==> src/rtl/ex_pkg.sv <==
// Shared widths, opcode/funct constants and ALU control codes for the EX stage.
package ex_pkg;

  localparam int NB_ALU_OP   = 6;
  localparam int NB_ALU_CTRL = 4;
  localparam int NB_IMM      = 32;
  localparam int NB_PC       = 32;
  localparam int NB_DATA     = 32;
  localparam int NB_REG      = 5;
  localparam int NB_FCODE    = 6;

  localparam logic [NB_ALU_OP-1:0] OP_RTYPE   = 6'b000000;
  localparam logic [NB_ALU_OP-1:0] OP_BEQ     = 6'b000100;
  localparam logic [NB_ALU_OP-1:0] OP_BNE     = 6'b000101;
  localparam logic [NB_ALU_OP-1:0] OP_ADDI    = 6'b001000;
  localparam logic [NB_ALU_OP-1:0] OP_ADDIU   = 6'b001001;
  localparam logic [NB_ALU_OP-1:0] OP_SLTI    = 6'b001010;
  localparam logic [NB_ALU_OP-1:0] OP_SLTIU   = 6'b001011;
  localparam logic [NB_ALU_OP-1:0] OP_ANDI    = 6'b001100;
  localparam logic [NB_ALU_OP-1:0] OP_ORI     = 6'b001101;
  localparam logic [NB_ALU_OP-1:0] OP_XORI    = 6'b001110;
  localparam logic [NB_ALU_OP-1:0] OP_LUI     = 6'b001111;
  localparam logic [NB_ALU_OP-1:0] OP_LOAD_LO = 6'b100000;
  localparam logic [NB_ALU_OP-1:0] OP_LOAD_HI = 6'b100111;
  localparam logic [NB_ALU_OP-1:0] OP_SB      = 6'b101000;
  localparam logic [NB_ALU_OP-1:0] OP_SH      = 6'b101001;
  localparam logic [NB_ALU_OP-1:0] OP_SW      = 6'b101011;

  localparam logic [NB_FCODE-1:0] FN_SLL  = 6'b000000;
  localparam logic [NB_FCODE-1:0] FN_SRL  = 6'b000010;
  localparam logic [NB_FCODE-1:0] FN_SRA  = 6'b000011;
  localparam logic [NB_FCODE-1:0] FN_SLLV = 6'b000100;
  localparam logic [NB_FCODE-1:0] FN_SRLV = 6'b000110;
  localparam logic [NB_FCODE-1:0] FN_SRAV = 6'b000111;
  localparam logic [NB_FCODE-1:0] FN_ADD  = 6'b100000;
  localparam logic [NB_FCODE-1:0] FN_ADDU = 6'b100001;
  localparam logic [NB_FCODE-1:0] FN_SUB  = 6'b100010;
  localparam logic [NB_FCODE-1:0] FN_SUBU = 6'b100011;
  localparam logic [NB_FCODE-1:0] FN_AND  = 6'b100100;
  localparam logic [NB_FCODE-1:0] FN_OR   = 6'b100101;
  localparam logic [NB_FCODE-1:0] FN_XOR  = 6'b100110;
  localparam logic [NB_FCODE-1:0] FN_NOR  = 6'b100111;
  localparam logic [NB_FCODE-1:0] FN_SLT  = 6'b101010;
  localparam logic [NB_FCODE-1:0] FN_SLTU = 6'b101011;

  typedef enum logic [NB_ALU_CTRL-1:0] {
    ALU_ADD  = 4'd0,
    ALU_SUB  = 4'd1,
    ALU_AND  = 4'd2,
    ALU_OR   = 4'd3,
    ALU_XOR  = 4'd4,
    ALU_NOR  = 4'd5,
    ALU_SLT  = 4'd6,
    ALU_SLTU = 4'd7,
    ALU_SLL  = 4'd8,
    ALU_SRL  = 4'd9,
    ALU_SRA  = 4'd10,
    ALU_SLLV = 4'd11,
    ALU_SRLV = 4'd12,
    ALU_SRAV = 4'd13,
    ALU_LUI  = 4'd14,
    ALU_NONE = 4'd15
  } alu_ctrl_e;

endpackage

==> src/rtl/ex_if.sv <==
// EX-stage bus: ID/EX inputs and EX/MEM outputs; master = upstream driver, slave = ex_stage.
interface ex_if;
  import ex_pkg::*;

  logic                 i_EX_reg_write;
  logic                 i_EX_mem_to_reg;
  logic                 i_EX_mem_read;
  logic                 i_EX_mem_write;
  logic                 i_EX_branch;
  logic                 i_EX_alu_src;
  logic                 i_EX_reg_dst;
  logic [NB_ALU_OP-1:0] i_EX_alu_op;
  logic [NB_PC-1:0]     i_EX_pc;
  logic [NB_DATA-1:0]   i_EX_data_a;
  logic [NB_DATA-1:0]   i_EX_data_b;
  logic [NB_IMM-1:0]    i_EX_immediate;
  logic [NB_REG-1:0]    i_EX_rt;
  logic [NB_REG-1:0]    i_EX_rd;

  logic                 o_EX_reg_write;
  logic                 o_EX_mem_to_reg;
  logic                 o_EX_mem_read;
  logic                 o_EX_mem_write;
  logic                 o_EX_branch;
  logic [NB_PC-1:0]     o_EX_branch_address;
  logic                 o_EX_zero;
  logic [NB_DATA-1:0]   o_EX_alu_result;
  logic [NB_DATA-1:0]   o_EX_data_a;
  logic [NB_REG-1:0]    o_EX_selected_reg;

  modport master (
    output i_EX_reg_write, i_EX_mem_to_reg, i_EX_mem_read, i_EX_mem_write, i_EX_branch,
           i_EX_alu_src, i_EX_reg_dst, i_EX_alu_op, i_EX_pc, i_EX_data_a, i_EX_data_b,
           i_EX_immediate, i_EX_rt, i_EX_rd,
    input  o_EX_reg_write, o_EX_mem_to_reg, o_EX_mem_read, o_EX_mem_write, o_EX_branch,
           o_EX_branch_address, o_EX_zero, o_EX_alu_result, o_EX_data_a, o_EX_selected_reg
  );

  modport slave (
    input  i_EX_reg_write, i_EX_mem_to_reg, i_EX_mem_read, i_EX_mem_write, i_EX_branch,
           i_EX_alu_src, i_EX_reg_dst, i_EX_alu_op, i_EX_pc, i_EX_data_a, i_EX_data_b,
           i_EX_immediate, i_EX_rt, i_EX_rd,
    output o_EX_reg_write, o_EX_mem_to_reg, o_EX_mem_read, o_EX_mem_write, o_EX_branch,
           o_EX_branch_address, o_EX_zero, o_EX_alu_result, o_EX_data_a, o_EX_selected_reg
  );

endinterface

==> src/rtl/ex_alu.sv <==
// Combinational ALU: control code plus operands in, 32-bit result out (wraps mod 2^32).
module ex_alu
  import ex_pkg::*;
(
  input  alu_ctrl_e          ctrl_i,
  input  logic [NB_DATA-1:0] a_i,
  input  logic [NB_DATA-1:0] b_i,
  input  logic [4:0]         shamt_i,
  output logic [NB_DATA-1:0] result_o
);

  // Operation select
  always_comb begin
    result_o = 32'd0;
    case (ctrl_i)
      ALU_ADD:  result_o = a_i + b_i;
      ALU_SUB:  result_o = a_i - b_i;
      ALU_AND:  result_o = a_i & b_i;
      ALU_OR:   result_o = a_i | b_i;
      ALU_XOR:  result_o = a_i ^ b_i;
      ALU_NOR:  result_o = ~(a_i | b_i);
      ALU_SLT:  result_o = {31'd0, ($signed(a_i) < $signed(b_i))};
      ALU_SLTU: result_o = {31'd0, (a_i < b_i)};
      ALU_SLL:  result_o = b_i << shamt_i;
      ALU_SRL:  result_o = b_i >> shamt_i;
      ALU_SRA:  result_o = $signed(b_i) >>> shamt_i;
      ALU_SLLV: result_o = b_i << a_i[4:0];
      ALU_SRLV: result_o = b_i >> a_i[4:0];
      ALU_SRAV: result_o = $signed(b_i) >>> a_i[4:0];
      // lui takes the immediate through operand B and ignores A
      ALU_LUI:  result_o = {b_i[15:0], 16'h0000};
      default:  result_o = 32'd0;
    endcase
  end

endmodule

==> src/rtl/ex_stage.sv <==
// Pipelined execute stage: ALU-control decode, operand/destination muxes, branch adder, EX/MEM register.
// Optional build macro EX_SHIFT_EN enables the six R-type shift functs (otherwise they decode as unknown).
module ex_stage
  import ex_pkg::*;
(
  input  logic i_clock,
  input  logic i_reset_n,
  ex_if.slave  bus
);

  alu_ctrl_e          ctrl_s;
  logic [NB_DATA-1:0] op_b_s;
  logic [NB_DATA-1:0] result_s;
  logic [NB_FCODE-1:0] funct_s;

  logic [4:0]         flags_d, flags_q;
  logic [NB_PC-1:0]   branch_addr_d, branch_addr_q;
  logic               zero_d, zero_q;
  logic [NB_DATA-1:0] result_d, result_q;
  logic [NB_DATA-1:0] data_a_d, data_a_q;
  logic [NB_REG-1:0]  sel_reg_d, sel_reg_q;

  assign funct_s = bus.i_EX_immediate[5:0];

  // Opcode/funct to ALU-control decode
  always_comb begin
    ctrl_s = ALU_NONE;
    case (bus.i_EX_alu_op) inside
      OP_RTYPE: begin
        case (funct_s)
          FN_ADD, FN_ADDU: ctrl_s = ALU_ADD;
          FN_SUB, FN_SUBU: ctrl_s = ALU_SUB;
          FN_AND:          ctrl_s = ALU_AND;
          FN_OR:           ctrl_s = ALU_OR;
          FN_XOR:          ctrl_s = ALU_XOR;
          FN_NOR:          ctrl_s = ALU_NOR;
          FN_SLT:          ctrl_s = ALU_SLT;
          FN_SLTU:         ctrl_s = ALU_SLTU;
`ifdef EX_SHIFT_EN
          FN_SLL:          ctrl_s = ALU_SLL;
          FN_SRL:          ctrl_s = ALU_SRL;
          FN_SRA:          ctrl_s = ALU_SRA;
          FN_SLLV:         ctrl_s = ALU_SLLV;
          FN_SRLV:         ctrl_s = ALU_SRLV;
          FN_SRAV:         ctrl_s = ALU_SRAV;
`endif
          default:         ctrl_s = ALU_NONE;
        endcase
      end
      [OP_LOAD_LO:OP_LOAD_HI], OP_SB, OP_SH, OP_SW,
      OP_ADDI, OP_ADDIU: ctrl_s = ALU_ADD;
      OP_ANDI:           ctrl_s = ALU_AND;
      OP_ORI:            ctrl_s = ALU_OR;
      OP_XORI:           ctrl_s = ALU_XOR;
      OP_SLTI:           ctrl_s = ALU_SLT;
      OP_SLTIU:          ctrl_s = ALU_SLTU;
      OP_LUI:            ctrl_s = ALU_LUI;
      OP_BEQ, OP_BNE:    ctrl_s = ALU_SUB;
      default:           ctrl_s = ALU_NONE;
    endcase
  end

  assign op_b_s = bus.i_EX_alu_src ? bus.i_EX_immediate : bus.i_EX_data_b;

  ex_alu u_alu (
    .ctrl_i   (ctrl_s),
    .a_i      (bus.i_EX_data_a),
    .b_i      (op_b_s),
    .shamt_i  (bus.i_EX_immediate[10:6]),
    .result_o (result_s)
  );

  // Next-state values for the EX/MEM register
  always_comb begin
    flags_d       = {bus.i_EX_reg_write, bus.i_EX_mem_to_reg, bus.i_EX_mem_read,
                     bus.i_EX_mem_write, bus.i_EX_branch};
    branch_addr_d = bus.i_EX_pc + {bus.i_EX_immediate[29:0], 2'b00};
    result_d      = result_s;
    zero_d        = (result_s == 32'd0);
    data_a_d      = bus.i_EX_data_a;
    if (bus.i_EX_reg_dst) begin
      sel_reg_d = bus.i_EX_rd;
    end else begin
      sel_reg_d = bus.i_EX_rt;
    end
  end

  // EX/MEM pipeline register, cleared asynchronously by reset
  always_ff @(posedge i_clock or negedge i_reset_n) begin
    if (!i_reset_n) begin
      flags_q       <= 5'd0;
      branch_addr_q <= 32'd0;
      zero_q        <= 1'b0;
      result_q      <= 32'd0;
      data_a_q      <= 32'd0;
      sel_reg_q     <= 5'd0;
    end else begin
      flags_q       <= flags_d;
      branch_addr_q <= branch_addr_d;
      zero_q        <= zero_d;
      result_q      <= result_d;
      data_a_q      <= data_a_d;
      sel_reg_q     <= sel_reg_d;
    end
  end

  assign bus.o_EX_reg_write      = flags_q[4];
  assign bus.o_EX_mem_to_reg     = flags_q[3];
  assign bus.o_EX_mem_read       = flags_q[2];
  assign bus.o_EX_mem_write      = flags_q[1];
  assign bus.o_EX_branch         = flags_q[0];
  assign bus.o_EX_branch_address = branch_addr_q;
  assign bus.o_EX_zero           = zero_q;
  assign bus.o_EX_alu_result     = result_q;
  assign bus.o_EX_data_a         = data_a_q;
  assign bus.o_EX_selected_reg   = sel_reg_q;

endmodule

==> src/flat_wrapper.sv <==
// flat-port wrapper written by rule: the top's interface ports become plain ports
module ex_stage_flat import ex_pkg::*;
  (i_clock, i_reset_n, bus_i_EX_reg_write, bus_i_EX_mem_to_reg, bus_i_EX_mem_read, bus_i_EX_mem_write, bus_i_EX_branch, bus_i_EX_alu_src, bus_i_EX_reg_dst, bus_i_EX_alu_op, bus_i_EX_pc, bus_i_EX_data_a, bus_i_EX_data_b, bus_i_EX_immediate, bus_i_EX_rt, bus_i_EX_rd, bus_o_EX_reg_write, bus_o_EX_mem_to_reg, bus_o_EX_mem_read, bus_o_EX_mem_write, bus_o_EX_branch, bus_o_EX_branch_address, bus_o_EX_zero, bus_o_EX_alu_result, bus_o_EX_data_a, bus_o_EX_selected_reg);
  ex_if bus_i ();
  input  logic i_clock;
  input  logic i_reset_n;
  input wire logic [$bits(bus_i.i_EX_reg_write)-1:0] bus_i_EX_reg_write;
  input wire logic [$bits(bus_i.i_EX_mem_to_reg)-1:0] bus_i_EX_mem_to_reg;
  input wire logic [$bits(bus_i.i_EX_mem_read)-1:0] bus_i_EX_mem_read;
  input wire logic [$bits(bus_i.i_EX_mem_write)-1:0] bus_i_EX_mem_write;
  input wire logic [$bits(bus_i.i_EX_branch)-1:0] bus_i_EX_branch;
  input wire logic [$bits(bus_i.i_EX_alu_src)-1:0] bus_i_EX_alu_src;
  input wire logic [$bits(bus_i.i_EX_reg_dst)-1:0] bus_i_EX_reg_dst;
  input wire logic [$bits(bus_i.i_EX_alu_op)-1:0] bus_i_EX_alu_op;
  input wire logic [$bits(bus_i.i_EX_pc)-1:0] bus_i_EX_pc;
  input wire logic [$bits(bus_i.i_EX_data_a)-1:0] bus_i_EX_data_a;
  input wire logic [$bits(bus_i.i_EX_data_b)-1:0] bus_i_EX_data_b;
  input wire logic [$bits(bus_i.i_EX_immediate)-1:0] bus_i_EX_immediate;
  input wire logic [$bits(bus_i.i_EX_rt)-1:0] bus_i_EX_rt;
  input wire logic [$bits(bus_i.i_EX_rd)-1:0] bus_i_EX_rd;
  output wire logic [$bits(bus_i.o_EX_reg_write)-1:0] bus_o_EX_reg_write;
  output wire logic [$bits(bus_i.o_EX_mem_to_reg)-1:0] bus_o_EX_mem_to_reg;
  output wire logic [$bits(bus_i.o_EX_mem_read)-1:0] bus_o_EX_mem_read;
  output wire logic [$bits(bus_i.o_EX_mem_write)-1:0] bus_o_EX_mem_write;
  output wire logic [$bits(bus_i.o_EX_branch)-1:0] bus_o_EX_branch;
  output wire logic [$bits(bus_i.o_EX_branch_address)-1:0] bus_o_EX_branch_address;
  output wire logic [$bits(bus_i.o_EX_zero)-1:0] bus_o_EX_zero;
  output wire logic [$bits(bus_i.o_EX_alu_result)-1:0] bus_o_EX_alu_result;
  output wire logic [$bits(bus_i.o_EX_data_a)-1:0] bus_o_EX_data_a;
  output wire logic [$bits(bus_i.o_EX_selected_reg)-1:0] bus_o_EX_selected_reg;
  assign bus_i.i_EX_reg_write = bus_i_EX_reg_write;
  assign bus_i.i_EX_mem_to_reg = bus_i_EX_mem_to_reg;
  assign bus_i.i_EX_mem_read = bus_i_EX_mem_read;
  assign bus_i.i_EX_mem_write = bus_i_EX_mem_write;
  assign bus_i.i_EX_branch = bus_i_EX_branch;
  assign bus_i.i_EX_alu_src = bus_i_EX_alu_src;
  assign bus_i.i_EX_reg_dst = bus_i_EX_reg_dst;
  assign bus_i.i_EX_alu_op = bus_i_EX_alu_op;
  assign bus_i.i_EX_pc = bus_i_EX_pc;
  assign bus_i.i_EX_data_a = bus_i_EX_data_a;
  assign bus_i.i_EX_data_b = bus_i_EX_data_b;
  assign bus_i.i_EX_immediate = bus_i_EX_immediate;
  assign bus_i.i_EX_rt = bus_i_EX_rt;
  assign bus_i.i_EX_rd = bus_i_EX_rd;
  assign bus_o_EX_reg_write = bus_i.o_EX_reg_write;
  assign bus_o_EX_mem_to_reg = bus_i.o_EX_mem_to_reg;
  assign bus_o_EX_mem_read = bus_i.o_EX_mem_read;
  assign bus_o_EX_mem_write = bus_i.o_EX_mem_write;
  assign bus_o_EX_branch = bus_i.o_EX_branch;
  assign bus_o_EX_branch_address = bus_i.o_EX_branch_address;
  assign bus_o_EX_zero = bus_i.o_EX_zero;
  assign bus_o_EX_alu_result = bus_i.o_EX_alu_result;
  assign bus_o_EX_data_a = bus_i.o_EX_data_a;
  assign bus_o_EX_selected_reg = bus_i.o_EX_selected_reg;
  ex_stage u_core (.i_clock(i_clock), .i_reset_n(i_reset_n), .bus(bus_i));
endmodule
==> config.mk <==
export PLATFORM = ihp-sg13g2
export DESIGN_NAME = ex_stage_flat
export DESIGN_NICKNAME = d
export VERILOG_FILES = /design/src/rtl/ex_pkg.sv /design/src/rtl/ex_if.sv /design/src/rtl/ex_alu.sv /design/src/rtl/ex_stage.sv /design/src/flat_wrapper.sv
export SDC_FILE = /design/constraint.sdc
export NUM_CORES = 1
export LEC_CHECK = 0
export ABC_AREA = 0
export BUFFER_PORTS_ARGS = -buffer_cell sg13g2_buf_2
export CAP_MARGIN = 5
export CORE_UTILIZATION = 45
export CTS_CLUSTER_DIAMETER = 30
export DETAILED_ROUTE_END_ITERATION = 7
export PLACE_DENSITY_LB_ADDON = 0.2
export SYNTH_ARGS = -nofsm -noshare
export SYNTH_HDL_FRONTEND = slang
export SYNTH_SLANG_ARGS = --single-unit
==> constraint.sdc <==
create_clock -name i_clock -period 4 [get_ports i_clock]
set_clock_uncertainty 0.1 [all_clocks]
set_input_delay 0.4 -clock i_clock [delete_from_list [all_inputs] [get_ports i_clock]]
set_output_delay 0.4 -clock i_clock [all_outputs]
set_load 0.005 [all_outputs]
==> ihp-sg13g2_excerpts/config.mk <==
# Excerpt of ihp-sg13g2/config.mk
# The design's config.mk overrides what is set with ?=.
export DONT_USE_CELLS += \
sg13g2_lgcp_1 \
sg13g2_sighold \
sg13g2_slgcp_1 \
sg13g2_dfrbp_2
export IO_PLACER_V ?= Metal2
export IO_PLACER_H ?= Metal3
export MIN_ROUTING_LAYER    ?= Metal2
export MAX_ROUTING_LAYER    ?= Metal5
==> ihp-sg13g2_excerpts/tech.lef <==
# Excerpt of ihp-sg13g2/lef/sg13g2_tech.lef
LAYER Metal1
  TYPE ROUTING ;
  DIRECTION HORIZONTAL ;
  PITCH 0.42 ;
  WIDTH 0.16 ;
END Metal1
LAYER Metal2
  TYPE ROUTING ;
  DIRECTION VERTICAL ;
  PITCH 0.48 ;
  WIDTH 0.20 ;
END Metal2
LAYER Metal3
  TYPE ROUTING ;
  DIRECTION HORIZONTAL ;
  PITCH 0.42 ;
  WIDTH 0.20 ;
END Metal3
LAYER Metal4
  TYPE ROUTING ;
  DIRECTION VERTICAL ;
  PITCH 0.48 ;
  WIDTH 0.20 ;
END Metal4
LAYER Metal5
  TYPE ROUTING ;
  DIRECTION HORIZONTAL ;
  PITCH 0.42 ;
  WIDTH 0.20 ;
END Metal5
# Excerpt of ihp-sg13g2/lef/sg13g2_stdcell.lef
SITE CoreSite
  CLASS CORE ;
  SIZE 0.48 BY 3.78 ;
END CoreSite
==> ihp-sg13g2_excerpts/setRC.tcl <==
# Excerpt of ihp-sg13g2/setRC.tcl
# Resistance in kohm and capacitance in pF, per um of wire. Final timing uses extracted values instead.
set_layer_rc -layer Metal2 -resistance 2.53519E-03 -capacitance 1.69121E-04
set_layer_rc -layer Metal3 -resistance 1.54329E-03 -capacitance 1.82832E-04
set_layer_rc -layer Metal4 -resistance 6.31424E-04 -capacitance 1.66454E-04
set_layer_rc -layer Metal5 -resistance 6.84051E-04 -capacitance 8.57431E-05
set_wire_rc -signal -resistance 2.07259E-03 -capacitance 1.73072E-04
set_wire_rc -clock -resistance 2.48603E-03 -capacitance 1.44812E-04
==> ihp-sg13g2_excerpts/cells.lib <==
/* Excerpt of the cell library that the flow read, with its values unchanged. It holds, for a
   selection of cell families, the type with the most total area after synthesis of the first run.
   Some cells of the worst setup path after synthesis of the first run are included. Delay tables
   are given for some arcs of that path. Of an arc's conditions, only those that set its delay on
   the path are kept. The other tables are samples, cut to their first index points. Other cells,
   attributes and tables are omitted. */
/* ihp-sg13g2/lib/sg13g2_stdcell_typ_1p20V_25C.lib */
library (sg13g2_stdcell_typ_1p20V_25C) {
  delay_model : table_lookup;
  capacitive_load_unit (1,pf);
  leakage_power_unit : "1pW";
  time_unit : "1ns";
  voltage_unit : "1V";
  input_threshold_pct_fall : 50;
  input_threshold_pct_rise : 50;
  nom_temperature : 25;
  nom_voltage : 1.2;
  output_threshold_pct_fall : 50;
  output_threshold_pct_rise : 50;
  slew_lower_threshold_pct_fall : 20;
  slew_lower_threshold_pct_rise : 20;
  slew_upper_threshold_pct_fall : 80;
  slew_upper_threshold_pct_rise : 80;
  operating_conditions (sg13g2_stdcell_typ_1p20V_25C) {
    process : 1;
    temperature : 25;
    voltage : 1.2;
  }
  power_lut_template (POWER_7x7ds1) {
    variable_1 : input_transition_time;
    variable_2 : total_output_net_capacitance;
  }
  lu_table_template (TIMING_DELAY_7x7ds1) {
    variable_1 : input_net_transition;
    variable_2 : total_output_net_capacitance;
  }
  power_lut_template (passive_POWER_7x1ds1) {
    variable_1 : input_transition_time;
  }
  cell (sg13g2_a21oi_1) {
    area : 9.072;
    cell_leakage_power : 114.477;
    pin (Y) {
      direction : "output";
      function : "!((A1*A2)+B1)";
      max_capacitance : 0.3;
    }
    pin (A1) {
      direction : "input";
      capacitance : 0.00301392;
    }
    pin (A2) {
      direction : "input";
      capacitance : 0.00304949;
    }
    pin (B1) {
      direction : "input";
      capacitance : 0.00287829;
    }
  }
  cell (sg13g2_a22oi_1) {
    area : 10.8486;
    pin (Y) {
      direction : "output";
      function : "!((A1*A2)+(B1*B2))";
      max_capacitance : 0.3;
      timing () {
        related_pin : "A1";
        timing_sense : negative_unate;
        timing_type : combinational;
        when : "(A2 * B1)";
        cell_rise (TIMING_DELAY_7x7ds1) {
          index_1 ("0.0186, 0.0966, 0.174, 0.3294, 0.6408, 1.263, 2.5074");
          index_2 ("0.001, 0.0234, 0.039, 0.0648, 0.108, 0.18, 0.3");
          values ( \
            "0.0540753, 0.18555, 0.275741, 0.42466, 0.673304, 1.08868, 1.77972", \
            "0.082028, 0.218856, 0.30942, 0.458536, 0.708053, 1.12288, 1.8149", \
            "0.0986505, 0.246579, 0.337953, 0.48735, 0.737021, 1.15301, 1.84438", \
            "0.11957, 0.295256, 0.392474, 0.545019, 0.79541, 1.21098, 1.90293", \
            "0.143134, 0.372397, 0.485575, 0.65223, 0.911946, 1.33081, 2.02332", \
            "0.166266, 0.481339, 0.623826, 0.822824, 1.11447, 1.55669, 2.25885", \
            "0.194289, 0.6241, 0.817698, 1.07641, 1.43095, 1.94219, 2.70033" \
          );
        }
      }
    }
    pin (A1) {
      direction : "input";
      capacitance : 0.00310361;
    }
    pin (A2) {
      direction : "input";
      capacitance : 0.00309569;
    }
    pin (B1) {
      direction : "input";
      capacitance : 0.00303787;
    }
    pin (B2) {
      direction : "input";
      capacitance : 0.00301539;
    }
  }
  cell (sg13g2_buf_4) {
    area : 14.5152;
    pin (X) {
      direction : "output";
      function : "A";
      max_capacitance : 1.2;
      timing () {
        related_pin : "A";
        timing_sense : positive_unate;
        timing_type : combinational;
        cell_rise (TIMING_DELAY_7x7ds1) {
          index_1 ("0.0186, 0.0966, 0.174, 0.3294, 0.6408, 1.263, 2.5074");
          index_2 ("0.001, 0.0936, 0.156, 0.2592, 0.432, 0.72, 1.2");
          values ( \
            "0.0708627, 0.146472, 0.190494, 0.262318, 0.382614, 0.582578, 0.915767", \
            "0.112562, 0.189354, 0.233147, 0.305124, 0.425221, 0.625319, 0.958699", \
            "0.142069, 0.221334, 0.264958, 0.336668, 0.456993, 0.657009, 0.989728", \
            "0.186016, 0.270647, 0.313167, 0.384914, 0.504516, 0.704125, 1.03711", \
            "0.250398, 0.343617, 0.387176, 0.458528, 0.576566, 0.774763, 1.10751", \
            "0.343592, 0.452729, 0.497676, 0.567669, 0.685707, 0.882699, 1.21466", \
            "0.476174, 0.609273, 0.659483, 0.731131, 0.84833, 1.04444, 1.3752" \
          );
        }
      }
    }
    pin (A) {
      direction : "input";
      capacitance : 0.00370215;
    }
  }
  cell (sg13g2_dfrbpq_1) {
    area : 48.9888;
    cell_leakage_power : 510.516;
    pin (Q) {
      direction : "output";
      function : "IQ";
      max_capacitance : 0.3;
    }
    pin (CLK) {
      direction : "input";
      capacitance : 0.00276968;
      internal_power () {
        rise_power (passive_POWER_7x1ds1) {
          index_1 ("0.0186, 0.0966, 0.174");
          values ( \
            "0.0110468, 0.0106605, 0.0106869" \
          );
        }
      }
    }
    pin (D) {
      direction : "input";
      capacitance : 0.00141962;
    }
    pin (RESET_B) {
      direction : "input";
      capacitance : 0.00508666;
    }
    ff (IQ,IQN) {
      clear : "RESET_B'";
      clocked_on : "CLK";
      next_state : "D";
    }
  }
  cell (sg13g2_o21ai_1) {
    area : 9.072;
    cell_leakage_power : 126.64;
    pin (Y) {
      direction : "output";
      function : "!((A1+A2)*B1)";
      max_capacitance : 0.3;
    }
    pin (A1) {
      direction : "input";
      capacitance : 0.00337155;
    }
    pin (A2) {
      direction : "input";
      capacitance : 0.0033406;
    }
    pin (B1) {
      direction : "input";
      capacitance : 0.00320963;
    }
  }
  cell (sg13g2_or4_1) {
    area : 14.5152;
    pin (X) {
      direction : "output";
      function : "(A+B+C+D)";
      max_capacitance : 0.3;
      timing () {
        related_pin : "A";
        timing_sense : positive_unate;
        timing_type : combinational;
        cell_fall (TIMING_DELAY_7x7ds1) {
          index_1 ("0.0186, 0.0966, 0.174, 0.3294, 0.6408, 1.263, 2.5074");
          index_2 ("0.001, 0.0234, 0.039, 0.0648, 0.108, 0.18, 0.3");
          values ( \
            "0.186325, 0.273292, 0.314355, 0.376627, 0.47518, 0.635858, 0.90263", \
            "0.21251, 0.299456, 0.341238, 0.403, 0.501472, 0.662333, 0.928837", \
            "0.231399, 0.318971, 0.360401, 0.422785, 0.520952, 0.681753, 0.948369", \
            "0.259576, 0.349301, 0.391453, 0.454151, 0.552887, 0.713769, 0.980452", \
            "0.297874, 0.392412, 0.436033, 0.500334, 0.599201, 0.760749, 1.0277", \
            "0.342544, 0.448359, 0.494647, 0.560988, 0.661532, 0.823234, 1.09098", \
            "0.390952, 0.517973, 0.570618, 0.642783, 0.748923, 0.912335, 1.18113" \
          );
        }
      }
    }
    pin (A) {
      direction : "input";
      capacitance : 0.00258785;
    }
    pin (B) {
      direction : "input";
      capacitance : 0.00249715;
    }
    pin (C) {
      direction : "input";
      capacitance : 0.00246439;
    }
    pin (D) {
      direction : "input";
      capacitance : 0.00238229;
    }
  }
  cell (sg13g2_xnor2_1) {
    area : 14.5152;
    cell_leakage_power : 194.767;
    pin (Y) {
      direction : "output";
      function : "!(A^B)";
      max_capacitance : 0.3;
      internal_power () {
        related_pin : "B";
        rise_power (POWER_7x7ds1) {
          index_1 ("0.0186, 0.0966");
          index_2 ("0.001, 0.0234");
          values ( \
            "0.00795466, 0.0079216", \
            "0.00761747, 0.00777512" \
          );
        }
      }
    }
    pin (A) {
      direction : "input";
      capacitance : 0.00562179;
    }
    pin (B) {
      direction : "input";
      capacitance : 0.00508831;
    }
  }
}
; The excerpt's cells in the synthesized netlist of the first run
[synth_cells_by_type]
columns = cell_type, n, total_area_um2
row1 = dfrbpq_1, 107, 5241.8
row2 = xnor2_1, 103, 1495.1
row3 = o21ai_1, 161, 1460.6
row4 = a21oi_1, 134, 1215.6
row5 = a22oi_1, 41, 444.8
row6 = buf_4, 14, 203.2
row7 = or4_1, 6, 87.1
row8 = types not in the excerpt (28), 888, 8375.3
row9 = total, 1454, 18523.5

; Cell delays on the worst setup path before layout of the first run
; No wires, ideal clock.
[synth_path_start]
path_kind = input port to flip-flop
port_arrival_ns = 0.4000
[synth_arcs]
columns = cell_type, pins, edge_in_out, in_slew_ns, output_load_pF, cell_delay_ns
row1 = buf_16, A->X, fall->fall, 0.0000, 0.0486, 0.0627
row2 = mux2_1, S->X, fall->rise, 0.0244, 0.0039, 0.1269
row3 = buf_4, A->X, rise->rise, 0.0362, 0.0291, 0.1033
row4 = a21o_1, A2->X, rise->rise, 0.0464, 0.0093, 0.1226
row5 = a21oi_2, A2->Y, rise->fall, 0.0533, 0.0090, 0.0709
row6 = a221oi_1, A2->Y, fall->rise, 0.0552, 0.0084, 0.1993
row7 = or2_1, A->X, rise->rise, 0.1744, 0.0039, 0.1262
row8 = buf_4, A->X, rise->rise, 0.0321, 0.0123, 0.0873
row9 = a221oi_1, A1->Y, rise->fall, 0.0304, 0.0114, 0.1035
row10 = or4_1, A->X, fall->fall, 0.1117, 0.0087, 0.2462
row11 = a21oi_2, A1->Y, fall->rise, 0.0604, 0.0114, 0.0876
row12 = or4_1, B->X, rise->rise, 0.0769, 0.0092, 0.1228
row13 = nand3_1, B->Y, rise->fall, 0.0532, 0.0058, 0.0947
row14 = a21o_2, A2->X, fall->fall, 0.0819, 0.0110, 0.1686
row15 = a221oi_1, A2->Y, fall->rise, 0.0429, 0.0039, 0.1536
row16 = buf_4, A->X, rise->rise, 0.1184, 0.0171, 0.1343
row17 = nand2b_1, A_N->Y, rise->rise, 0.0385, 0.0059, 0.0749
row18 = a221oi_1, A1->Y, rise->fall, 0.0415, 0.0055, 0.0823
row19 = or4_1, B->X, fall->fall, 0.0829, 0.0031, 0.2115
row20 = a22oi_1, A1->Y, fall->rise, 0.0426, 0.0056, 0.0902
row21 = and4_1, B->X, rise->rise, 0.0902, 0.0014, 0.1562
[synth_capture]
arrival_ns = 3.0255
t_required_ns = 3.7800
path_slack_ns = 0.7544

==> run summary, run 1 <==
Num CTS Buffers - 17
Clk sinks - 107
Hold Slack - 0.07102 ns
CTS tree - done
Detailed placer's ending HPWL - 41270 um
Worst-path fanout max - 7
Layout fillers - 2455
Resize count post-CTS - 0
Final Non-Filler Cells - 1730
Port bufs - 259
Fin area - 21460 um2
Netlist Area Pre-Place - 18530 um2
Inserted Diodes - 0
GPL Wtd Cong - 0.5639
Sw Ratio - 25.45%
Main combinational cell family by area after synthesis - compound AO/OA/AOI/OAI gates
Number of DRC violations after detailed routing - 0
PD cells - 159.8 nW/um2
Final-report hold violation count - 0
VDD IR max - 6145 uV
Post-Synthesis Cells - 1454
Total global-route track usage - 11.31%
Part of the cycle the worst path needs - 87.84%
Post-Route WL - 49560 um
Post-Syn Nets - 1607
DP Cell Count - 1707
Share of synthesized cell area in and, or, nand and nor gates - 25.01%
Routed vias - 11170
Post-synth cell types - 35
Crit-path most repeated cell - nor4_1
CTS clk-pin slew, worst paths - 0.03 ns
Max cap viols - 0
Hold_buf cts - 0
Die Footprint - 56590 um2
RSZ-0062 raised after global routing - no
Area post-placement - 20670 um2
Number of global-route vias before repair - 10960
Static leakage power - 1296 nW
Sequential element share of the synthesized area - 28.30%
Fin nets - 1880
CTS H-tree lvls - 4
Crit start category - input port
Status - finished, violations left
Mapped Avg Cell Area - 12.74 um2
Height of the die - 237.9 um
Max_slew headroom - 80.21%
TNS Setup - 0 ns
I/O pin count - 260
Critical Path Max Stage Delay - 0.33 ns
First-pass GRT wire length - 75660 um
Worst EP required - 4.09 ns
Crit-path slowest cell - a221oi_1
Failing checks - max-fanout violations
XOR/XNOR share of the synthesized area - 9.873%
Comb power frac - 26.1%
Fin. max-slew vios - 0
Die W - 237.9 um
Synth warn - 1
Max-fanout violation count - 1
Clock root cell - buf_8
Clock share of power - 27.5%
Peak Freq - 284.6 MHz
Tapcells inserted - 0
Core Footprint - 40580 um2
Commonest non-fill, non-tap cell in the layout - buf_2
Multiplexer area fraction after synthesis - 2.939%
Avg WL per Cell - 28.65 um
Fraction of layout cells with a size suffix above 1 - 16.88%
Largest net degree at the start of global routing - 17
Min Tclk post-route - 3.513 ns
Vias/cell - 6.454
Worst Tran Pin Value - 0.4962 ns
Endpoints failing setup - 0
Grt total ovfl - 0
Drt initial violations - 787
#FFs+latches synth - 107
P&R area growth vs syn - 15.82%
NetSw - 0.0008725 W
Most frequent cells in the layout - buf_2, o21ai_1, a21oi_1, nor2_1, buf_1
Starting Density - 45.65%
Antenna violations before repair - 0
Site Rows - 53
Min-Delay Path Class - input port to flip-flop
Clock buffer depth - 2
CP Capture Type - flip-flop
CP arrival - 3.60 ns
Final ANT Viol Nets - 0
Crit-path cells - buf_2 > buf_1 > nor2_1 > nor4_1 > nand3b_1 > nand2_1 > a21oi_1 > a221oi_1 > buf_2 > nor4_1 > nor4_1 > buf_1 > and4_1 > nor4_1 > nor4_1 > a221oi_1 > a221oi_1 > nor3_2 > o21ai_1 > a21oi_1 > xnor2_1
Seq pwr share - 46.4%
Crit Path Class - input port to flip-flop
Pint - 0.002554 W
Post-synthesis compound-gate area fraction - 25.16%
1st-pass router iterations - 5
Worst slack at placement - 0.05580 ns
Worst setup margin - 0.4866 ns
[kinds of logic after synthesis]
group	after synthesis
compound gates	449
buf+inv	210
xor+xnor	126
simple gates	532
mux	30
flops	107
[Yosys cell counts]
cell type,instances,share of area [%]
or4_1,6,0.47
mux2_1,30,2.9
buf_4,14,1.1
xnor2_1,103,8.1
and3_2,2,0.14
nor4_1,21,1.2
a22oi_1,41,2.4
dfrbpq_1,107,28
a21oi_1,134,6.6
nor3_2,1,0.088
inv_1,67,2.0
a221oi_1,52,4.1
a21o_1,56,3.8
nand2_1,128,5.0
buf_1,103,4.0
o21ai_1,161,7.9
and3_1,11,0.75
nor2_1,134,5.3
xor2_1,23,1.8
a21o_2,1,0.078
or2_1,26,1.3
nand3_1,39,1.9
buf_2,23,1.1
nor3_1,47,2.3
a21oi_2,4,0.31
nand3b_1,11,0.75
and2_1,30,1.5
nand2b_1,15,0.73
buf_8,2,0.25
and4_1,5,0.39
buf_16,1,0.24
nor4_2,2,0.24
nand4_1,11,0.65
or3_1,12,0.82
nor2b_1,31,1.5
[layer usage]
metal | global-route usage (%) | wire [um]
Metal5 | 0 | 43
Metal2 | 26.93 | 23970
Metal3 | 18.89 | 23170
Metal4 | 0.2436 | 2386
[path summary, 6_finish.rpt]
| check | endpoint | depth (start not counted) | from | slack [ns] |
|---|---|---|---|---|
| min in group asynchronous | u_core.bus.o_EX_branch_address[22] | 1 | i_reset_n | 0.26 |
| hold / removal | u_core.bus.o_EX_branch_address[1] | 1 | bus_i_EX_pc[1] | 0.07 |
| setup / recovery | u_core.bus.o_EX_branch_address[30] | 21 | bus_i_EX_immediate[3] | 0.49 |
| max in group asynchronous | u_core.bus.o_EX_alu_result[12] | 4 | i_reset_n | 2.70 |
[cell type report]
cell class	count	area (um2)	share of cell area (%)
Clock inverter	5	27.22	0.1268
Multi-Input combinational cell	1137	11670	54.38
Inverter	67	364.7	1.700
Clock buffer	17	749.3	3.493
Sequential cell	107	5242	24.43
Timing Repair Buffer	397	3406	15.87
[per-stage QoR]
stage | util [%] | total power [W]
final | 52.87 | 0.003428
after global routing | 52.87 | 0.003587
after CTS | 52.85 | 0.003441
after detailed placement | 50.93 | 0.002486
after global placement | 50.93 | 0.002474
after floorplan | - | 0.002179
[power by group through the flow]
stage | clock network (W) | registers [W] | logic (W)
4_1_cts | 0.000961 | 0.00159 | 0.000891
3_5_place_dp | 0 | 0.00160 | 0.000886
3_3_place_gp | 0 | 0.00160 | 0.000874
2_1_floorplan | 0 | 0.00161 | 0.000572
5_1_grt | 0.00100 | 0.00159 | 0.000988
6_report | 0.000944 | 0.00159 | 0.000895
[worst max-delay path, delay by kind of cell]
| kind | cells | cell delay [ns] |
|---|---|---|
| xor+xnor | 1 | 0.10 |
| buf+inv | 4 | 0.55 |
| simple gates | 10 | 1.55 |
| compound gates | 6 | 1.00 |
[timing repair]
item                                    4_1_cts  5_1_grt
setup buffers                                 0        1
hold endpoints to repair                      0        0
endpoints found under the setup margin        0        2
Note: power is estimated with default switching activity, not from simulation.
==> run 2, diff against run 1 <==
Settings changed: CTS_BUF_LIST set to sg13g2_buf_4 sg13g2_buf_8.
==> run 2 against run 1 <==
- cell area shrank 1.6%
- the run still ends with max-fanout violations unresolved
- clock-buffer cell count is the same
- first-iteration DRC count down 4.2%
==> run summary, run 2 (synthesis gave the netlist of run 1 again) <==
Fin. max-slew vios - 0 (unchanged)
Resize count post-CTS - 0 (unchanged)
Worst Min Path Start - bus_i_EX_pc[1]
Crit start category - input port
Wl on Metal2 - 23980 um (about the same)
GPL Wtd Cong - 0.5639 (unchanged)
Detailed placer's ending HPWL - 41270 um (unchanged)
Vias/cell - 6.458 (about the same)
Worst EP required - 4.02 ns (-0.07 ns)
Worst-path fanout max - 8 (+1)
Max_slew headroom - 80.13% (-0.085 points)
Min-Delay Path Class - input port to flip-flop
Crit-path slowest cell - a221oi_1
DP Cell Count - 1707 (unchanged)
Core Footprint - 40580 um2 (unchanged)
Height of the die - 237.9 um (unchanged)
Hold Path End - u_core.bus.o_EX_branch_address[1]
Crit-path most repeated cell - a221oi_1
Commonest non-fill, non-tap cell in the layout - buf_2
CP arrival - 3.59 ns (about the same)
Die W - 237.9 um (unchanged)
Drt initial violations - 754 (-4.2%)
Largest net degree at the start of global routing - 17 (unchanged)
Num CTS Buffers - 17 (unchanged)
First-pass GRT wire length - 75520 um (-0.18%)
Routed vias - 11170 (+0.063%)
Largest delay contributor family on the critical path - simple AND/OR/NAND/NOR gates
P&R area growth vs syn - 13.94%
Max cap viols - 0 (unchanged)
CTS tree - done
Register Area - 5242 um2 (unchanged)
Total global-route track usage - 11.29% (-0.023 points)
Status - finished, violations left
Comb power frac - 29.0% (+2.9 points)
CTS H-tree lvls - 4 (unchanged)
Number of DRC violations after detailed routing - 0 (unchanged)
Seq pwr share - 51.4% (+5.0 points)
Number of global-route vias before repair - 10950 (-0.064%)
Layout fillers - 2489 (+1.4%)
NetSw - 0.0008244 W (-5.5%)
Part of the cycle the worst path needs - 89.22% (+1.4 points)
Static leakage power - 1306 nW (+0.76%)
Most frequent cells in the layout - buf_2, o21ai_1, a21oi_1, nor2_1, buf_1
Metal3 WL - 23160 um (about the same)
Failing checks - max-fanout violations
Max-fanout violation count - 1 (unchanged)
Pint - 0.002263 W (-11%)
Grt total ovfl - 0 (unchanged)
Starting Density - 45.65% (unchanged)
Fin area - 21110 um2 (-1.6%)
Worst Tran Pin Value - 0.4983 ns (+0.002120 ns)
PD cells - 146.4 nW/um2 (-8.4%)
Clk sinks - 107 (unchanged)
Clock buffer depth - 2 (unchanged)
Min Tclk post-route - 3.569 ns (+0.05529 ns)
Post-Route WL - 49490 um (-0.16%)
Peak Freq - 280.2 MHz (-1.5%)
Avg WL per Cell - 28.60 um (-0.16%)
Area post-placement - 20670 um2 (unchanged)
Site Rows - 53 (unchanged)
RSZ-0062 raised after global routing - no
Final Non-Filler Cells - 1730 (unchanged)
Area of the multi-input gates - 11670 um2 (unchanged)
1st-pass router iterations - 5 (unchanged)
VDD IR max - 4130 uV (-33%)
Final ANT Viol Nets - 0 (unchanged)
Clock share of power - 19.7% (-7.8 points)
Crit-path cells - buf_2 > buf_8 > buf_1 > mux2_1 > nand2_1 > and2_1 > a221oi_1 > or2_1 > a221oi_1 > or4_1 > a21oi_2 > or4_1 > nand3_1 > a21o_2 > a221oi_1 > nand2b_1 > a221oi_1 > or4_1 > a22oi_1 > and4_1
TNS Setup - 0 ns (unchanged)
Routed Metal4 length - 2306 um (-3.4%)
Sw Ratio - 26.69% (+1.2 points)
I/O pin count - 260 (unchanged)
Worst Path Buf+Inv - 3 (-1)
Endpoints failing setup - 0 (unchanged)
Tapcells inserted - 0 (unchanged)
Clock root cell - buf_8
Crit Path Class - input port to flip-flop
CTS clk-pin slew, worst paths - 0.04 ns (about the same)
Fin nets - 1880 (unchanged)
Port bufs - 259 (unchanged)
Final-report hold violation count - 0 (unchanged)
Worst hold stages - 1 (unchanged)
Hold_buf cts - 0 (unchanged)
Inserted Diodes - 0 (unchanged)
Die Footprint - 56590 um2 (unchanged)
Antenna violations before repair - 0 (unchanged)
Fraction of layout cells with a size suffix above 1 - 16.88% (unchanged)
CP Capture Type - flip-flop
Critical Path Max Stage Delay - 0.30 ns (-0.03 ns)
-- run 2: changes by cell type in the layout (fill, tap and decap cells not counted) --
cell    before  now
buf_8        4   20
buf_16      16    0
-- run 2: metrics by stage --
stage / power, W / hold slack (ns) / util (%) / setup slack, ns
detailed placement: 0.002486 / 0.3917 / 50.93 / 0.05580
CTS: 0.003102 / 0.1113 / 51.99 / 0.3207
finish: 0.003089 / 0.1396 / 52.01 / 0.4313
global route: 0.003243 / 0.09602 / 52.01 / 0.02438
floorplan: 0.002179 / 0.3322 / - / 0.7544
global placement: 0.002474 / 0.3913 / 50.93 / 0.1238
-- run 2: worst max path at each step --
stage	from	to	slack, ns	cells after the start
2_1_floorplan	bus_i_EX_alu_src	u_core.bus.o_EX_zero	0.75	21
3_3_place_gp	bus_i_EX_immediate[3]	u_core.bus.o_EX_branch_address[30]	0.12	20
3_5_place_dp	bus_i_EX_immediate[3]	u_core.bus.o_EX_branch_address[30]	0.06	20
4_1_cts	bus_i_EX_immediate[3]	u_core.bus.o_EX_branch_address[30]	0.32	20
5_1_grt	bus_i_EX_immediate[6]	u_core.bus.o_EX_branch_address[31]	0.02	20
6_report	bus_i_EX_alu_src	u_core.bus.o_EX_zero	0.43	20
-- run 2: power groups by stage --
stage	sequential (W)	clock (W)	combinational, W
2_1_floorplan	0.00161	0	0.000572
3_3_place_gp	0.00160	0	0.000874
3_5_place_dp	0.00160	0	0.000886
4_1_cts	0.00159	0.000625	0.000890
5_1_grt	0.00159	0.000663	0.000988
6_report	0.00159	0.000607	0.000894
-- run 2: layout make-up --
| type | instances | area share [%] |
|---|---|---|
| multi-input cells | 1137 | 55.27 |
| repair buffers | 397 | 16.14 |
| clock buffers | 17 | 1.900 |
| inverters | 67 | 1.728 |
| clock inverters | 5 | 0.1289 |
| flip-flops and latches | 107 | 24.83 |
-- run 2: routing by layer --
| metal | track usage (%) | vias up | part of all wire, % |
|---|---|---|---|
| Metal1 | - | 5671 | - |
| Metal5 | 0 | - | 0.071 |
| Metal3 | 18.93 | 383 | 47 |
| Metal2 | 26.89 | 5113 | 48 |
| Metal4 | 0.1294 | 6 | 4.7 |
-- run 2: repair_timing --
| item | in CTS | in global routing |
|---|---|---|
| setup buffers | 0 | 1 |
| setup endpoints to repair | 0 | 2 |
| endpoints found under the hold margin | 0 | 0 |
==> run 3, diff against run 2 <==
Settings changed: BUFFER_PORTS_ARGS -buffer_cell sg13g2_buf_2 to -buffer_cell sg13g2_buf_4, CORE_ASPECT_RATIO set to 0.7.
==> run 3 against run 2 <==
- total power increased by 3.0%
- fmax decreased by 1.2%
- highest routed layer unchanged
- clock power about the same
- critical endpoint unchanged
- critical path type unchanged
- largest power group unchanged
- the run still ends with max-fanout violations unresolved
==> run summary, run 3 (synthesis gave the netlist of run 1 again) <==
Critical Path Max Stage Delay - 0.26 ns (-0.04 ns)
CP Capture Type - flip-flop
Part of the cycle the worst path needs - 90.29% (+1.1 points)
DP Cell Count - 1714 (+0.41%)
CTS H-tree lvls - 4 (unchanged)
Antenna violations before repair - 0 (unchanged)
Number of global-route vias before repair - 11140 (+1.8%)
Worst hold stages - 1 (unchanged)
Height of the die - 204.8 um (-14%)
Worst Tran Pin Value - 0.4390 ns (-0.05927 ns)
Fraction of layout cells with a size suffix above 1 - 16.94% (+0.057 points)
Final ANT Viol Nets - 0 (unchanged)
Status - finished, violations left
Port bufs - 259 (unchanged)
Max_slew headroom - 82.49% (+2.4 points)
First-pass GRT wire length - 75800 um (+0.37%)
Routed vias - 11130 (-0.43%)
Failing checks - max-fanout violations
RSZ-0062 raised after global routing - no
Static leakage power - 1240 nW (-5.0%)
Inserted Diodes - 0 (unchanged)
Max-fanout violation count - 1 (unchanged)
Max cap viols - 0 (unchanged)
Worst EP required - 4.02 ns (about the same)
Hold_buf cts - 0 (unchanged)
Crit-path cells - buf_4 > buf_2 > mux2_1 > a22oi_1 > a21o_1 > a21oi_2 > a21o_1 > a21o_1 > nor4_2 > or4_1 > a22oi_1 > nor3_1 > a221oi_1 > a21oi_1 > mux2_1 > nor3_1 > nand4_1 > buf_2 > nor4_2 > and4_1
Core Footprint - 40240 um2 (-0.85%)
Grt total ovfl - 0 (unchanged)
Commonest non-fill, non-tap cell in the layout - buf_4
Tapcells inserted - 0 (unchanged)
Fin nets - 1886 (+0.32%)
Clk sinks - 107 (unchanged)
CTS clk-pin slew, worst paths - 0.03 ns (about the same)
CP arrival - 3.63 ns (+0.04 ns)
Num CTS Buffers - 17 (unchanged)
Vias/cell - 6.408 (-0.77%)
Clock buffer depth - 2 (unchanged)
Crit-path most repeated cell - a21o_1
Most frequent cells in the layout - buf_4, o21ai_1, buf_1
1st-pass router iterations - 5 (unchanged)
CTS tree - done
Number of DRC violations after detailed routing - 0 (unchanged)
Crit Path Class - input port to flip-flop
Total global-route track usage - 11.40% (+0.11 points)
GPL Wtd Cong - 0.5439 (-3.5%)
Post-Route WL - 50130 um (+1.3%)
Final Non-Filler Cells - 1736 (+0.35%)
Resize count post-CTS - 0 (unchanged)
Final-report hold violation count - 0 (unchanged)
Post-CTS Setup Repair Bufs - 0 (unchanged)
Peak Freq - 276.9 MHz (-1.2%)
Endpoints failing setup - 0 (unchanged)
Largest net degree at the start of global routing - 17 (unchanged)
VDD IR max - 2847 uV (-31%)
Avg WL per Cell - 28.87 um (+0.95%)
I/O pin count - 260 (unchanged)
Crit-path slowest cell - mux2_1
Die W - 277.5 um (+17%)
Min-Delay Path Class - input port to flip-flop
Worst-path fanout max - 8 (unchanged)
Clock root cell - buf_8
Min Tclk post-route - 3.611 ns (+0.04274 ns)
Site Rows - 44 (-17%)
Fin. max-slew vios - 0 (unchanged)
TNS Setup - 0 ns (unchanged)
Crit start category - input port
Drt initial violations - 667 (-12%)
P&R area growth vs syn - 21.65%
Die Footprint - 56820 um2 (+0.40%)
PD cells - 141.2 nW/um2 (-3.5%)
Starting Density - 46.04% (+0.39 points)
Detailed placer's ending HPWL - 42150 um (+2.1%)
==> run 3: cell types whose count changed in the layout (fill, tap and decap cells not counted), sizes merged <==
| cell | delta |
|---|---|
| buf | +6 |
==> run 3: final timing paths <==
kind | startpoint | endpoint | slack (ns)
min | bus_i_EX_mem_read | u_core.flags_q[2] | 0.14
max in group asynchronous | i_reset_n | u_core.bus.o_EX_branch_address[14] | 2.54
min in group asynchronous | i_reset_n | u_core.bus.o_EX_branch_address[29] | 0.38
max | bus_i_EX_alu_src | u_core.bus.o_EX_zero | 0.39
==> run 3: final cells by class <==
type | instances | area [um2]
Sequential cell | 107 | 5242
Clock buffer | 17 | 401.0
Fill cell | 2311 | 17700
Clock inverter | 5 | 27.22
Timing Repair Buffer | 403 | 4834
Inverter | 67 | 364.7
Multi-Input combinational cell | 1137 | 11670
==> run 3: per-layer routing <==
layer	up-vias	GRT usage, %	wire length, um
Metal1	5685	-	-
Metal2	5095	25.50	23810
Metal3	338	20.35	24720
Metal4	7	0.2064	1529
Metal5	-	0	65
==> run 3: report_power, final <==
| group | switching, W | total (W) | internal, W |
|---|---|---|---|
| Combinational | 0.000522 | 0.000984 | 0.000462 |
| Sequential | 0.0000229 | 0.00159 | 0.00157 |
| Clock | 0.000291 | 0.000606 | 0.000315 |
| Total | 0.000836 | 0.00318 | 0.00235 |
==> run 3: per-stage QoR <==
step | hold WS, ns | setup slack [ns] | power [W] | area, um2 | utilization [%]
2_1_floorplan | 0.3322 | 0.7544 | 0.002179 | 18530 | -
3_3_place_gp | 0.3918 | 0.2132 | 0.002564 | 22110 | 54.94
3_5_place_dp | 0.3932 | 0.1916 | 0.002580 | 22110 | 54.94
4_1_cts | 0.1119 | 0.4308 | 0.003195 | 22530 | 56.01
5_1_grt | 0.09937 | 0.1263 | 0.003333 | 22530 | 56.01
6_report | 0.1438 | 0.3885 | 0.003183 | 22530 | 56.01
==> run 3: critical path: cells and delay by family <==
kind	cells	cell delay [ns]
AOI/OAI and AO/OA	8	1.18
buffers and inverters	3	0.35
muxes	2	0.45
and+or+nand+nor	7	1.24
